==> config.mk <==
export PLATFORM = asap7
export DESIGN_NAME = addr_queue_ctrl
export DESIGN_NICKNAME = d
export VERILOG_FILES = /design/src/rtl/addr_queue_ctrl.sv
export SDC_FILE = /design/constraint.sdc
export NUM_CORES = 1
export LEC_CHECK = 0
export BUFFER_PORTS_ARGS = -buffer_cell BUFx2_ASAP7_75t_R
export CAP_MARGIN = 10
export CORE_MARGIN = 2
export CORE_UTILIZATION = 45
export CORNER = BC
export CTS_CLUSTER_DIAMETER = 5
export DETAILED_ROUTE_END_ITERATION = 10
export PLACE_DENSITY_LB_ADDON = 0.25
export SKIP_CTS_REPAIR_TIMING = 1
export SYNTH_ARGS = -nofsm -noshare
export SYNTH_HDL_FRONTEND = slang
export SYNTH_SLANG_ARGS = --single-unit
==> constraint.sdc <==
# times in ps, capacitances in fF
create_clock -name clock -period 230 [get_ports clock]
set_input_delay 0 -clock clock [delete_from_list [all_inputs] [get_ports clock]]
set_output_delay 0 -clock clock [all_outputs]
set_load 0.5 [all_outputs]
==> src/rtl/addr_queue_ctrl.sv <==
// Ready/valid FIFO controller in front of an external 1R1W synchronous-read SRAM.
// Optional flush input is enabled by defining ADDR_QUEUE_FLUSH_EN.
module addr_queue_ctrl #(
  parameter int unsigned DEPTH  = 8,
  parameter int unsigned WIDTH  = 10,
  parameter int unsigned ADDR_W = 3
) (
  input  logic              clock,
  input  logic              reset,
`ifdef ADDR_QUEUE_FLUSH_EN
  input  logic              flush,
`endif
  input  logic              enq_valid,
  output logic              enq_ready,
  input  logic [WIDTH-1:0]  enq_bits,
  output logic              deq_valid,
  input  logic              deq_ready,
  output logic [WIDTH-1:0]  deq_bits,
  output logic [ADDR_W:0]   count,
  output logic [ADDR_W-1:0] mem_W0_addr,
  output logic              mem_W0_en,
  output logic [WIDTH-1:0]  mem_W0_data,
  output logic [ADDR_W-1:0] mem_R0_addr,
  output logic              mem_R0_en,
  input  logic [WIDTH-1:0]  mem_R0_data
);

  localparam int unsigned CNT_W = ADDR_W + 1;

  logic [ADDR_W-1:0] wr_ptr;
  logic [ADDR_W-1:0] rd_ptr;
  logic [CNT_W-1:0]  count_q;
  logic [CNT_W-1:0]  unread;
  logic              rd_pend;
  logic              hold_valid;
  logic [WIDTH-1:0]  hold_data;

  logic flush_c;
  logic head_valid;
  logic enq_fire;
  logic deq_fire;
  logic rd_issue;

`ifdef ADDR_QUEUE_FLUSH_EN
  assign flush_c = flush;
`else
  assign flush_c = 1'b0;
`endif

  // Handshakes and SRAM port control; flush and reset block both sides.
  always_comb begin
    head_valid = rd_pend | hold_valid;
    enq_ready  = !reset && !flush_c && (count_q != CNT_W'(DEPTH));
    enq_fire   = enq_valid && enq_ready;
    deq_valid  = head_valid && !reset && !flush_c;
    deq_fire   = deq_valid && deq_ready;
    rd_issue   = !reset && !flush_c && (unread != '0) && (!head_valid || deq_fire);
    deq_bits   = hold_valid ? hold_data : mem_R0_data;
  end

  assign count       = count_q;
  assign mem_W0_en   = enq_fire;
  assign mem_W0_addr = wr_ptr;
  assign mem_W0_data = enq_bits;
  assign mem_R0_en   = rd_issue;
  assign mem_R0_addr = rd_ptr;

  // Slots are released on deq only, so a write never targets an address still in flight on R0.
  always_ff @(posedge clock) begin
    if (reset || flush_c) begin
      wr_ptr     <= '0;
      rd_ptr     <= '0;
      count_q    <= '0;
      unread     <= '0;
      rd_pend    <= 1'b0;
      hold_valid <= 1'b0;
      hold_data  <= '0;
    end else begin
      if (enq_fire) wr_ptr <= wr_ptr + ADDR_W'(1);
      if (rd_issue) rd_ptr <= rd_ptr + ADDR_W'(1);
      unread  <= unread + CNT_W'(enq_fire) - CNT_W'(rd_issue);
      count_q <= count_q + CNT_W'(enq_fire) - CNT_W'(deq_fire);
      rd_pend <= rd_issue;
      // Park read data that arrives while the consumer stalls.
      if (deq_fire) begin
        hold_valid <= 1'b0;
      end else if (rd_pend) begin
        hold_valid <= 1'b1;
        hold_data  <= mem_R0_data;
      end
    end
  end

endmodule
---- After elaboration in Yosys (flattened, before gate mapping) ----
Index checks and enable logic that the tools add are counted.
word-level totals
  logic and storage cells ................. 29
  bits of input ports ..................... 24
  bits in registers ....................... 26
  output and inout bits ................... 34
operators by class
  equal/unequal tests ..................... 1
  add/subtract/negate cells ............... 6
  bitwise logic cells ..................... 2
  muxes and demuxes ....................... 1
  reductions and logical operators ........ 12
operators by type and width
  operator                                      count
  two-way mux 10 bit                            1
  adder 4 x 1 -> 4 bit                          2
  subtractor 4 x 1 -> 4 bit                     2
  adder 3 x 1 -> 3 bit (second input constant)  2
  logical AND 1 bit                             6
  != test 4 bit (second input constant)         1
  nonzero test 4 bit                            1
  logical NOT 1 bit                             2
  AND reduction 2 bit                           1
  OR reduction 2 bit                            1
  logical OR 1 bit                              1
  NOT 1 bit                                     1
  bitwise OR 1 bit                              1

---- Logic depth before layout (Yosys ltp) ----
Gate-level depths: netlist (run 1).
  depth in word-level cells ............... 6
  mapped depth ............................ 9
  depth with buffers taken out ............ 9

---- Worst setup path after synthesis (run 1) ----
No wires, ideal clock.
  kind .................................... register to register
  start point ............................. register count_q[1], in the netlist count[1]
  end point ............................... register count_q[2], in the netlist count[2]
  clock period less this slack ............ 244.5 ps
  cell stages (with the launch flop) ...... 10
  required time ........................... 215.0 ps
  data arrival time ....................... 229.4 ps
  slack ................................... -14.5 ps
  buffers on the path ..................... 0
  setup time .............................. 15.0 ps
  cell sequence ........................... DFFHQNx1 > AND3x2 > AO211x2 > INVx6 > XNOR2x2 > OR2x2 > FAx1 > XNOR2x2 > XNOR2x2 > AND2x2
between the ends
  longest elaborated chain between the ends .. 5
RTL lines
  item                       line  RTL
  start, declared            32    logic [CNT_W-1:0] count_q;
  start signal, assigned     82    count_q <= count_q + CNT_W'(enq_fire) - CNT_W'(deq_fire);
  != test 4 bit              53    enq_ready = !reset && !flush_c && (count_q != CNT_W'(DEPTH));
  logical AND 1 bit          53
  logical AND 1 bit          54    enq_fire = enq_valid && enq_ready;
  net mem_W0_en              21    output logic mem_W0_en,
  adder 4 x 1 -> 4 bit       82
  subtractor 4 x 1 -> 4 bit  82
The timed path passes the listed nets, and every way through them passes these cells.
A chain may end at the register's enable or synchronous reset.

---- Worst setup path after layout (run 1) ----
  start point ............................. register count_q[1], in the netlist count[1]
  end point ............................... register count_q[2], in the netlist count[2]
between the ends
  longest elaborated chain between the ends .. 5
RTL lines
  item                         line
  != test 4 bit                53
  logical AND 1 bit            53
  logical AND 1 bit            54
  adder 4 x 1 -> 4 bit *       82
  subtractor 4 x 1 -> 4 bit *  82
Mark *: on every way between the ends. The rest lies on a longest branch, timed or not.

==> results.sh, run 1 <==
export IMPL_grtUsageTotal=0.04642
export IMPL_yosys_top_cells_count="DFFHQNx1, NAND2x1, INVx1"
export IMPL_syn_avg_cell_area_um2=0.1283
export IMPL_cts_buffers=3
export IMPL_dp_hpwl_um=354.8
export IMPL_cts_tree="done"
export IMPL_drt_total_wl_um=447
export IMPL_peakVddDrop_uv=4718
export IMPL_relSlewSlack=0.6238
export IMPL_overflow=0
export IMPL_skew_ps=2.751
export IMPL_period_share=0.9821
export IMPL_power_mw=0.6853
export IMPL_synth_area_um2=20.66
export IMPL_fin_hold_ws_ps=0.01054
export IMPL_placed_area_um2=24.26
export IMPL_p_per_area_mw_per_mm2=25630
export IMPL_min_path_type="in -> out"
export IMPL_grt_max_degree=26
export IMPL_yosysTopAreaCell="DFFHQNx1"
export IMPL_max_cap_viol_count=0
export IMPL_fin_setup_tns_ps=0
export IMPL_cp_required_ps=262
export IMPL_fmax_mhz=4427
export IMPL_area_growth_pct=29.43
export IMPL_clk_pin_slew_ps=33
export IMPL_io_pins=58
export IMPL_start_util=0.4761
export IMPL_clock_sinks=26
export IMPL_drtIter0Drc=45
export IMPL_mappedNetlistNets=187
export IMPL_ys_types=27
export IMPL_ys_warn_count=1
export IMPL_vias_per_cell=5.830
export IMPL_clk_latency_ps=38
export IMPL_grt_pass1_wl_um=685
export IMPL_final_hold_violation_count=0
export IMPL_worst_setup_path_start_kind="register"
export IMPL_post_synth_top_count_cell="DFFHQNx1"
export IMPL_period_needed_ps=225.9
export IMPL_rows=24
export IMPL_final_cell_area_um2=26.74
export IMPL_synth_seq_area_share=0.3670
export IMPL_fin_ws_ps=4.118
export IMPL_htree_levels=1
export IMPL_synthArstFlopShare=0
export IMPL_reg2reg_slack_ps=4
export IMPL_wire_per_inst_um=1.656
export IMPL_die_area_um2=116.1
export IMPL_p_leak_nw=17.46
export IMPL_yosys_top_cells_area="DFFHQNx1, NAND2x1, XNOR2x2"
export IMPL_die_w_um=10.78
export IMPL_drtPass1Iterations=2
export IMPL_gp_congestion=0.5240
export IMPL_io_buffers=37
export IMPL_synthCells=161
export IMPL_drc=0
export IMPL_ys_seq_elements=26
export IMPL_vias=1574
export IMPL_synth_top_area_share=0.3670
export IMPL_crit_path_end_kind="register"
export IMPL_insertedDiodeCount=0
export IMPL_cts_root_buf="BUFx2"
export IMPL_tightest_slew_ps=120.4
export IMPL_rsz0062_at_grt="true"
export IMPL_status="finished clean"
export IMPL_coreArea_um2=43.39
export IMPL_synth_ff_type="DFFHQNx1"
export IMPL_antenna_left=0
export IMPL_first_global_vias=1473
export IMPL_drv_slew=0
export IMPL_layout_drive_gt1_share=0.5856
export IMPL_post_place_ws_ps=2.534
export IMPL_setup_viol=0
export IMPL_cts_buffer_depth=2
export IMPL_die_y_um=10.78
export IMPL_nNetsFinal=249
export IMPL_critPathKind="reg -> reg"
export IMPL_cp_arrival_ps=258
export IMPL_cp_max_fo=2
-- path summary, 6_finish.rpt --
path,start,end,cells after the start
setup / recovery,count[1],count[2],9
hold / removal,enq_bits[6],mem_W0_data[6],0
setup reg to reg,count[1],count[2],9
hold reg to reg,count[3],count[3],1
-- per-stage QoR --
stage / cells / utilization
after floorplan: 161 / -
after global placement: 238 / 0.5591
after detailed placement: 238 / 0.5591
after CTS: 242 / 0.5669
after global routing: 270 / 0.6163
final: 270 / 0.6163
-- cell type report --
type	count	area [µm²]
Fill cell	246	16.65
Multi-Input combinational cell	99	10.89
Sequential cell	26	7.582
Timing Repair Buffer	74	5.628
Tap cell	48	1.400
Inverter	19	0.9040
Clock buffer	4	0.3353
-- cells by family after synthesis --
family,after synthesis,share of synthesized area
flops,26,0.3670
xor+xnor,10,0.07833
compound gates,32,0.1701
fa+ha+maj,2,0.01976
buf+inv,36,0.1059
simple gates,55,0.2590
-- cells in the final DEF, fill, tap and decap left out, types with 2 or more instances in the layout --
| cell type | count |
|---|---|
| XNOR2x2 | 9 |
| OA21x2 | 13 |
| NOR3x1 | 2 |
| BUFx2 | 65 |
| AND2x2 | 13 |
| AO21x1 | 5 |
| NAND3x1 | 2 |
| OA211x2 | 10 |
| AND3x1 | 4 |
| NAND2x1 | 22 |
| DFFHQNx1 | 26 |
| AOI21x1 | 3 |
| INVx1 | 18 |
| OR4x1 | 2 |
| OR5x1 | 3 |
| BUFx3 | 11 |
| FAx1 | 2 |
-- report_power, final --
group	leakage (nW)	switching, mW	total, mW	internal (mW)
Clock	0.217	0.0529	0.0813	0.0284
Combinational	13.0	0.134	0.336	0.202
Sequential	4.24	0.0294	0.268	0.238
Total	17.5	0.216	0.685	0.469
-- sequential cells by signal (all words and copies together), names as in the netlist --
| name | count |
|---|---|
| hold_data | 10 |
| mem_W0_addr | 3 |
| rd_pend | 1 |
| mem_R0_addr | 3 |
| hold_valid | 1 |
| unread | 4 |
| count | 4 |
-- routing by layer --
layer | vias to the layer above | GRT usage | share of wire | wire (µm)
M5 | 4 | 0.02967 | 0.098 | 44
M2 | 815 | 0.08904 | 0.35 | 156
M6 | 0 | 0.001661 | 0 | 0
M3 | 80 | 0.08501 | 0.43 | 193
M1 | 632 | - | - | -
M4 | 43 | 0.02421 | 0.12 | 52
M7 | - | 0 | 0 | 0
-- worst max-delay path, stage by stage (launching register included) --
cell,delay [ps]
DFFHQNx1,44
AND3x2,25
AO211x2,28
INVx6,6
XNOR2x2,20
OR2x2,18
FAx1,17
XNOR2x2,28
XNOR2x2,20
AND2x2,14
(Power assumes the default switching activity.)
==> inputs of run 2 (changes only) <==
==> constraint.sdc (replaced) <==
# times in ps, capacitances in fF
create_clock -name clock -period 235 [get_ports clock]
set_input_delay 0 -clock clock [delete_from_list [all_inputs] [get_ports clock]]
set_output_delay 0 -clock clock [all_outputs]
set_load 0.5 [all_outputs]
==> run 2 against run 1 <==
Critical path depth did not move. Fmax is 0.73% lower. Register-to-register slack better by 3 ps. First-iteration DRC count down 53%. Critical endpoint unchanged. Largest cell class unchanged.
==> results.sh, run 2 (synthesis gave the netlist of run 1 again) <==
export IMPL_first_global_vias=1393
export IMPL_clock_sinks=26
export IMPL_placed_area_um2=24.17
export IMPL_io_pins=58
export IMPL_vias_per_cell=5.776
export IMPL_cts_root_buf="BUFx2"
export IMPL_die_w_um=10.78
export IMPL_io_buffers=37
export IMPL_power_switching_mw=0.2115
export IMPL_start_util=0.4761
export IMPL_die_y_um=10.78
export IMPL_pwr_share_clk=0.120
export IMPL_final_cell_mix="BUFx2, DFFHQNx1, NAND2x1, INVx1"
export IMPL_cp_required_ps=268
export IMPL_peakVddDrop_uv=5153
export IMPL_coreArea_um2=43.39
export IMPL_critPathKind="reg -> reg"
export IMPL_vias=1548
export IMPL_wire_per_inst_um=1.713
export IMPL_clk_latency_ps=38
export IMPL_dp_hpwl_um=349.8
export IMPL_drtIter0Drc=21
export IMPL_worstReg2RegEnd="count[2]"
export IMPL_antenna_left=0
export IMPL_final_hold_violation_count=0
export IMPL_largest_reg_flops=10
export IMPL_grt_pass1_wl_um=653
export IMPL_p_leak_nw=17.21
export IMPL_grt_max_degree=26
export IMPL_seqPwrFrac=0.394
export IMPL_final_cell_area_um2=26.51
export IMPL_wl_m3_um=211
export IMPL_cts_buffer_depth=2
export IMPL_clk_pin_slew_ps=33
export IMPL_min_path_type="in -> out"
export IMPL_nNetsFinal=247
export IMPL_reg2reg_slack_ps=7
export IMPL_crit_path_end_kind="register"
export IMPL_min_from="enq_bits[6]"
export IMPL_htree_levels=1
export IMPL_hold_end="mem_W0_data[6]"
export IMPL_rsz0062_at_grt="false"
export IMPL_gp_congestion=0.5233
export IMPL_p_per_area_mw_per_mm2=25110
export IMPL_whs_path_depth=0
export IMPL_wl_m4_um=44
export IMPL_status="finished clean"
export IMPL_p_comb_frac=0.486
export IMPL_fmax_mhz=4395
export IMPL_grtUsageTotal=0.04456
export IMPL_largest_register="hold_data"
export IMPL_area_growth_pct=28.30
export IMPL_drc=0
export IMPL_die_area_um2=116.1
export IMPL_insertedDiodeCount=0
export IMPL_cp_arrival_ps=261
export IMPL_skew_ps=3.418
export IMPL_cp_max_fo=2
export IMPL_overflow=0
export IMPL_tightest_slew_ps=120.2
export IMPL_layout_drive_gt1_share=0.5818
export IMPL_fin_hold_ws_ps=0.01054
export IMPL_setup_viol=0
export IMPL_cts_buffers=3
export IMPL_mostFrequentLayoutCell="BUFx2"
export IMPL_wl_m2_um=161
export IMPL_drt_total_wl_um=459
export IMPL_worst_setup_path_start_kind="register"
export IMPL_fin_setup_tns_ps=0
export IMPL_max_cap_viol_count=0
export IMPL_rows=24
export IMPL_period_needed_ps=227.5
export IMPL_drv_slew=0
export IMPL_power_internal_mw=0.4542
export IMPL_cts_tree="done"
export IMPL_relSlewSlack=0.6244
export IMPL_period_share=0.9683
export IMPL_r2r_cells=9
export IMPL_reg2reg_from="count[2]"
export IMPL_switching_share=0.3177
export IMPL_drtPass1Iterations=3
==> run 2: cell count changes in the layout (fill, tap and decap cells not counted) <==
cell    previous run  this run
BUFx3             11        10
BUFx6f             1         0
==> run 2: worst max path at each step <==
stage                   from        to  slack [ps]  depth (start not counted)
finish              count[2]  count[2]           7                          9
detailed placement  count[2]  count[2]           2                          9
CTS                 count[2]  count[2]           5                          9
floorplan           count[1]  count[2]          -9                          9
global placement    count[2]  count[2]           8                          9
global route        count[2]  count[2]           2                          9
==> run 2: worst max-delay path: stages, from the launching register on <==
cell and delay [ps]:
DFFHQNx1 44, AND3x2 23, AO211x2 27, INVx6 6, XNOR2x2 20, OR2x2 19
FAx1 19, XNOR2x2 29, XNOR2x2 20, AND2x2 14
==> run 2: metrics by stage <==
stage / total power, mW / std cells / worst slack (ps) / util
after floorplan: 0.5134 / 161 / -9.451 / -
after global placement: 0.5711 / 237 / 8.105 / 0.5571
after detailed placement: 0.5767 / 237 / 2.412 / 0.5571
after CTS: 0.6517 / 241 / 4.795 / 0.5649
after global routing: 0.6881 / 268 / 2.033 / 0.6109
final: 0.6657 / 268 / 7.451 / 0.6109
==> run 2: power by group through the flow <==
stage	registers, mW	clock network [mW]	logic (mW)
final	0.262	0.0801	0.323
after global placement	0.268	0	0.303
after detailed placement	0.269	0	0.307
after global routing	0.265	0.0851	0.338
after CTS	0.262	0.0805	0.309
after floorplan	0.273	0	0.240
==> run 2: area by class of cell <==
class	count	area (µm²)
well taps	48	1.400
inverters	19	0.9040
fillers	228	16.88
flip-flops and latches	26	7.582
clock buffers	4	0.3353
repair buffers	72	5.395
multi-input cells	99	10.89
==> run 2: layer usage <==
layer	vias to the layer above	global-route usage	part of all wire
M3	67	0.08637	0.46
M7	-	0	0
M2	806	0.08243	0.35
M1	629	-	-
M4	42	0.02350	0.096
M5	4	0.02527	0.089
M6	0	0.001661	0
==> inputs of run 3 (changes only) <==
--- a/config.mk
+++ b/config.mk
@@ -5,6 +5,7 @@
 export SDC_FILE = /design/constraint.sdc
 export NUM_CORES = 1
 export LEC_CHECK = 0
+export ABC_AREA = 1
 export BUFFER_PORTS_ARGS = -buffer_cell BUFx2_ASAP7_75t_R
 export CAP_MARGIN = 10
 export CORE_MARGIN = 2
==> run 3 against run 2 <==
Routed wire length shrank 4.8%. Area after synthesis is 7.8% higher. Critical endpoint is now unread[1]. Largest power group unchanged. Clock power decreased by 0.9%. Combinational power down 1%. Critical path depth decreased by 1. Sequential share of layout area decreased by 0.51 points. Non-clock buffer count decreased by 9. Total power grew 4.1%.
==> results.sh, run 3 <==
export IMPL_fmax_mhz=4851
export IMPL_vias=1589
export IMPL_final_cell_area_um2=26.99
export IMPL_max_cap_viol_count=0
export IMPL_final_hold_violation_count=0
export IMPL_vias_per_cell=5.736
export IMPL_drtPass1Iterations=2
export IMPL_reg2reg_from="count[0]"
export IMPL_fin_setup_tns_ps=0
export IMPL_crit_path_end_kind="register"
export IMPL_synth_area_um2=22.28
export IMPL_yosys_top_cells_area="DFFHQNx1, NAND2x1, NOR2x1"
export IMPL_setup_viol=0
export IMPL_drv_slew=0
export IMPL_multiInputGateArea_um2=11.82
export IMPL_period_needed_ps=206.2
export IMPL_grtUsageTotal=0.04190
export IMPL_synthArstFlopShare=0
export IMPL_synth_ff_type="DFFHQNx1"
export IMPL_p_per_area_mw_per_mm2=25670
export IMPL_period_share=0.8773
export IMPL_drc=0
export IMPL_ys_warn_count=1
export IMPL_p_leak_nw=15.69
export IMPL_critPathKind="reg -> reg"
export IMPL_first_global_vias=1489
export IMPL_nNetsFinal=254
export IMPL_cts_root_buf="BUFx2"
export IMPL_cts_buffers=3
export IMPL_reg2reg_slack_ps=29
export IMPL_startpoint="count[0]"
export IMPL_post_synth_top_count_cell="DFFHQNx1"
export IMPL_fin_util=0.5740
export IMPL_clock_sinks=26
export IMPL_placed_area_um2=24.98
export IMPL_largest_register="hold_data"
export IMPL_area_growth_pct=21.14
export IMPL_rows=25
export IMPL_min_from="enq_bits[7]"
export IMPL_relSlewSlack=0.8355
export IMPL_htree_levels=1
export IMPL_ys_seq_elements=26
export IMPL_coreArea_um2=47.02
export IMPL_antenna_left=0
export IMPL_yosysTopAreaCell="DFFHQNx1"
export IMPL_io_pins=58
export IMPL_cp_arrival_ps=236
export IMPL_largest_reg_flops=10
export IMPL_die_y_um=11.04
export IMPL_clk_latency_ps=37
export IMPL_synth_top_area_share=0.3403
export IMPL_die_w_um=11.04
export IMPL_min_path_type="in -> out"
export IMPL_io_buffers=37
export IMPL_yosys_top_cells_count="DFFHQNx1, INVx1, NAND2x1, NOR2x1"
export IMPL_synthCells=179
export IMPL_rsz0062_at_grt="false"
export IMPL_cp_required_ps=265
export IMPL_final_cell_mix="BUFx2, DFFHQNx1, INVx1, NAND2x1, NOR2x1"
export IMPL_gp_congestion=0.5451
export IMPL_fillers=248
export IMPL_mostFrequentLayoutCell="BUFx2"
export IMPL_ys_types=32
export IMPL_cp_max_fo=10
export IMPL_tightest_slew_ps=52.63
export IMPL_layout_drive_gt1_share=0.4449
export IMPL_synth_seq_area_share=0.3403
export IMPL_cts_buffer_depth=2
export IMPL_cts_tree="done"
export IMPL_clk_pin_slew_ps=34
export IMPL_overflow=0
export IMPL_drtIter0Drc=52
export IMPL_peakVddDrop_uv=4332
export IMPL_grt_max_degree=22
export IMPL_wire_per_inst_um=1.578
export IMPL_insertedDiodeCount=0
export IMPL_seq_area_um2=7.582
export IMPL_grt_pass1_wl_um=673
export IMPL_worst_setup_path_start_kind="register"
export IMPL_drt_total_wl_um=437
export IMPL_mappedNetlistNets=205
export IMPL_syn_avg_cell_area_um2=0.1245
export IMPL_status="finished clean"
export IMPL_die_area_um2=121.8
export IMPL_start_util=0.4738
export IMPL_skew_ps=3.059
export IMPL_dp_hpwl_um=338
[run 3: cell count changes after synthesis, sizes merged, moves of 4 or more]
cell,before,now
XOR2,0,4
NOR2,1,21
OA21,13,4
AND2,13,5
AO21,5,15
INV,19,24
XNOR2,10,0
OAI21,0,8
AOI21,3,7
[run 3: area by class of cell]
type,instances,area share
Inverter,24,0.04268
Clock buffer,4,0.01243
Sequential cell,26,0.2809
Multi-Input combinational cell,110,0.4381
Tap cell,50,0.05402
Timing Repair Buffer,63,0.1718
[run 3: worst max-delay path: stages, from the launching register on]
cell and delay (ps):
DFFHQNx1 54, NAND2x2 15, OAI21x1 16, NOR2x2 13, BUFx3 24, INVx1 8
AO21x2 21, FAx1 27, AND2x2 19
[run 3: report_power, final]
part / switching, mW / internal (mW) / total [mW]
clock: 0.0516 / 0.0278 / 0.0794
combinational: 0.161 / 0.157 / 0.319
sequential: 0.0467 / 0.248 / 0.294
total: 0.260 / 0.433 / 0.693
[run 3: cells by family (layout without fill, tap and decap cells)]
| family | after synthesis | in the layout | synth area share |
|---|---|---|---|
| xor gates and xnor gates | 4 | 4 | 0.02945 |
| DFF | 26 | 26 | 0.3403 |
| adders and majority gates | 2 | 2 | 0.01832 |
| and+or+nand+nor | 60 | 60 | 0.2742 |
| AOI/OAI and AO/OA | 44 | 44 | 0.2088 |
| buffers and inverters | 43 | 91 | 0.1289 |
[run 3: worst paths after layout]
path                                        to  cells past startpoint
worst max-delay path                 unread[1]                      8
worst min register to register  mem_W0_addr[2]                      1
worst min-delay path            mem_W0_data[7]                      0
worst max register to register       unread[1]                      8
[run 3: layer usage]
metal | up-vias | wire length [µm] | share of wire | GRT usage
M1 | 651 | - | - | -
M2 | 826 | 161 | 0.37 | 0.08343
M3 | 72 | 198 | 0.45 | 0.07832
M4 | 40 | 43 | 0.098 | 0.01990
M5 | 0 | 33 | 0.076 | 0.02380
M6 | 0 | 0 | 0 | 0
M7 | - | 0 | 0 | 0
[run 3: through the flow]
step | power [mW] | worst slack [ps] | hold slack, ps | std cells
6_report | 0.6927 | 28.84 | 0.01071 | 277
5_1_grt | 0.7200 | 20.62 | 0.01505 | 277
4_1_cts | 0.6880 | 28.37 | -20.13 | 254
3_5_place_dp | 0.6132 | 28.26 | 0.01042 | 250
3_3_place_gp | 0.6078 | 32.89 | 0.01042 | 250
2_1_floorplan | 0.5706 | 21.60 | 9.777 | 179
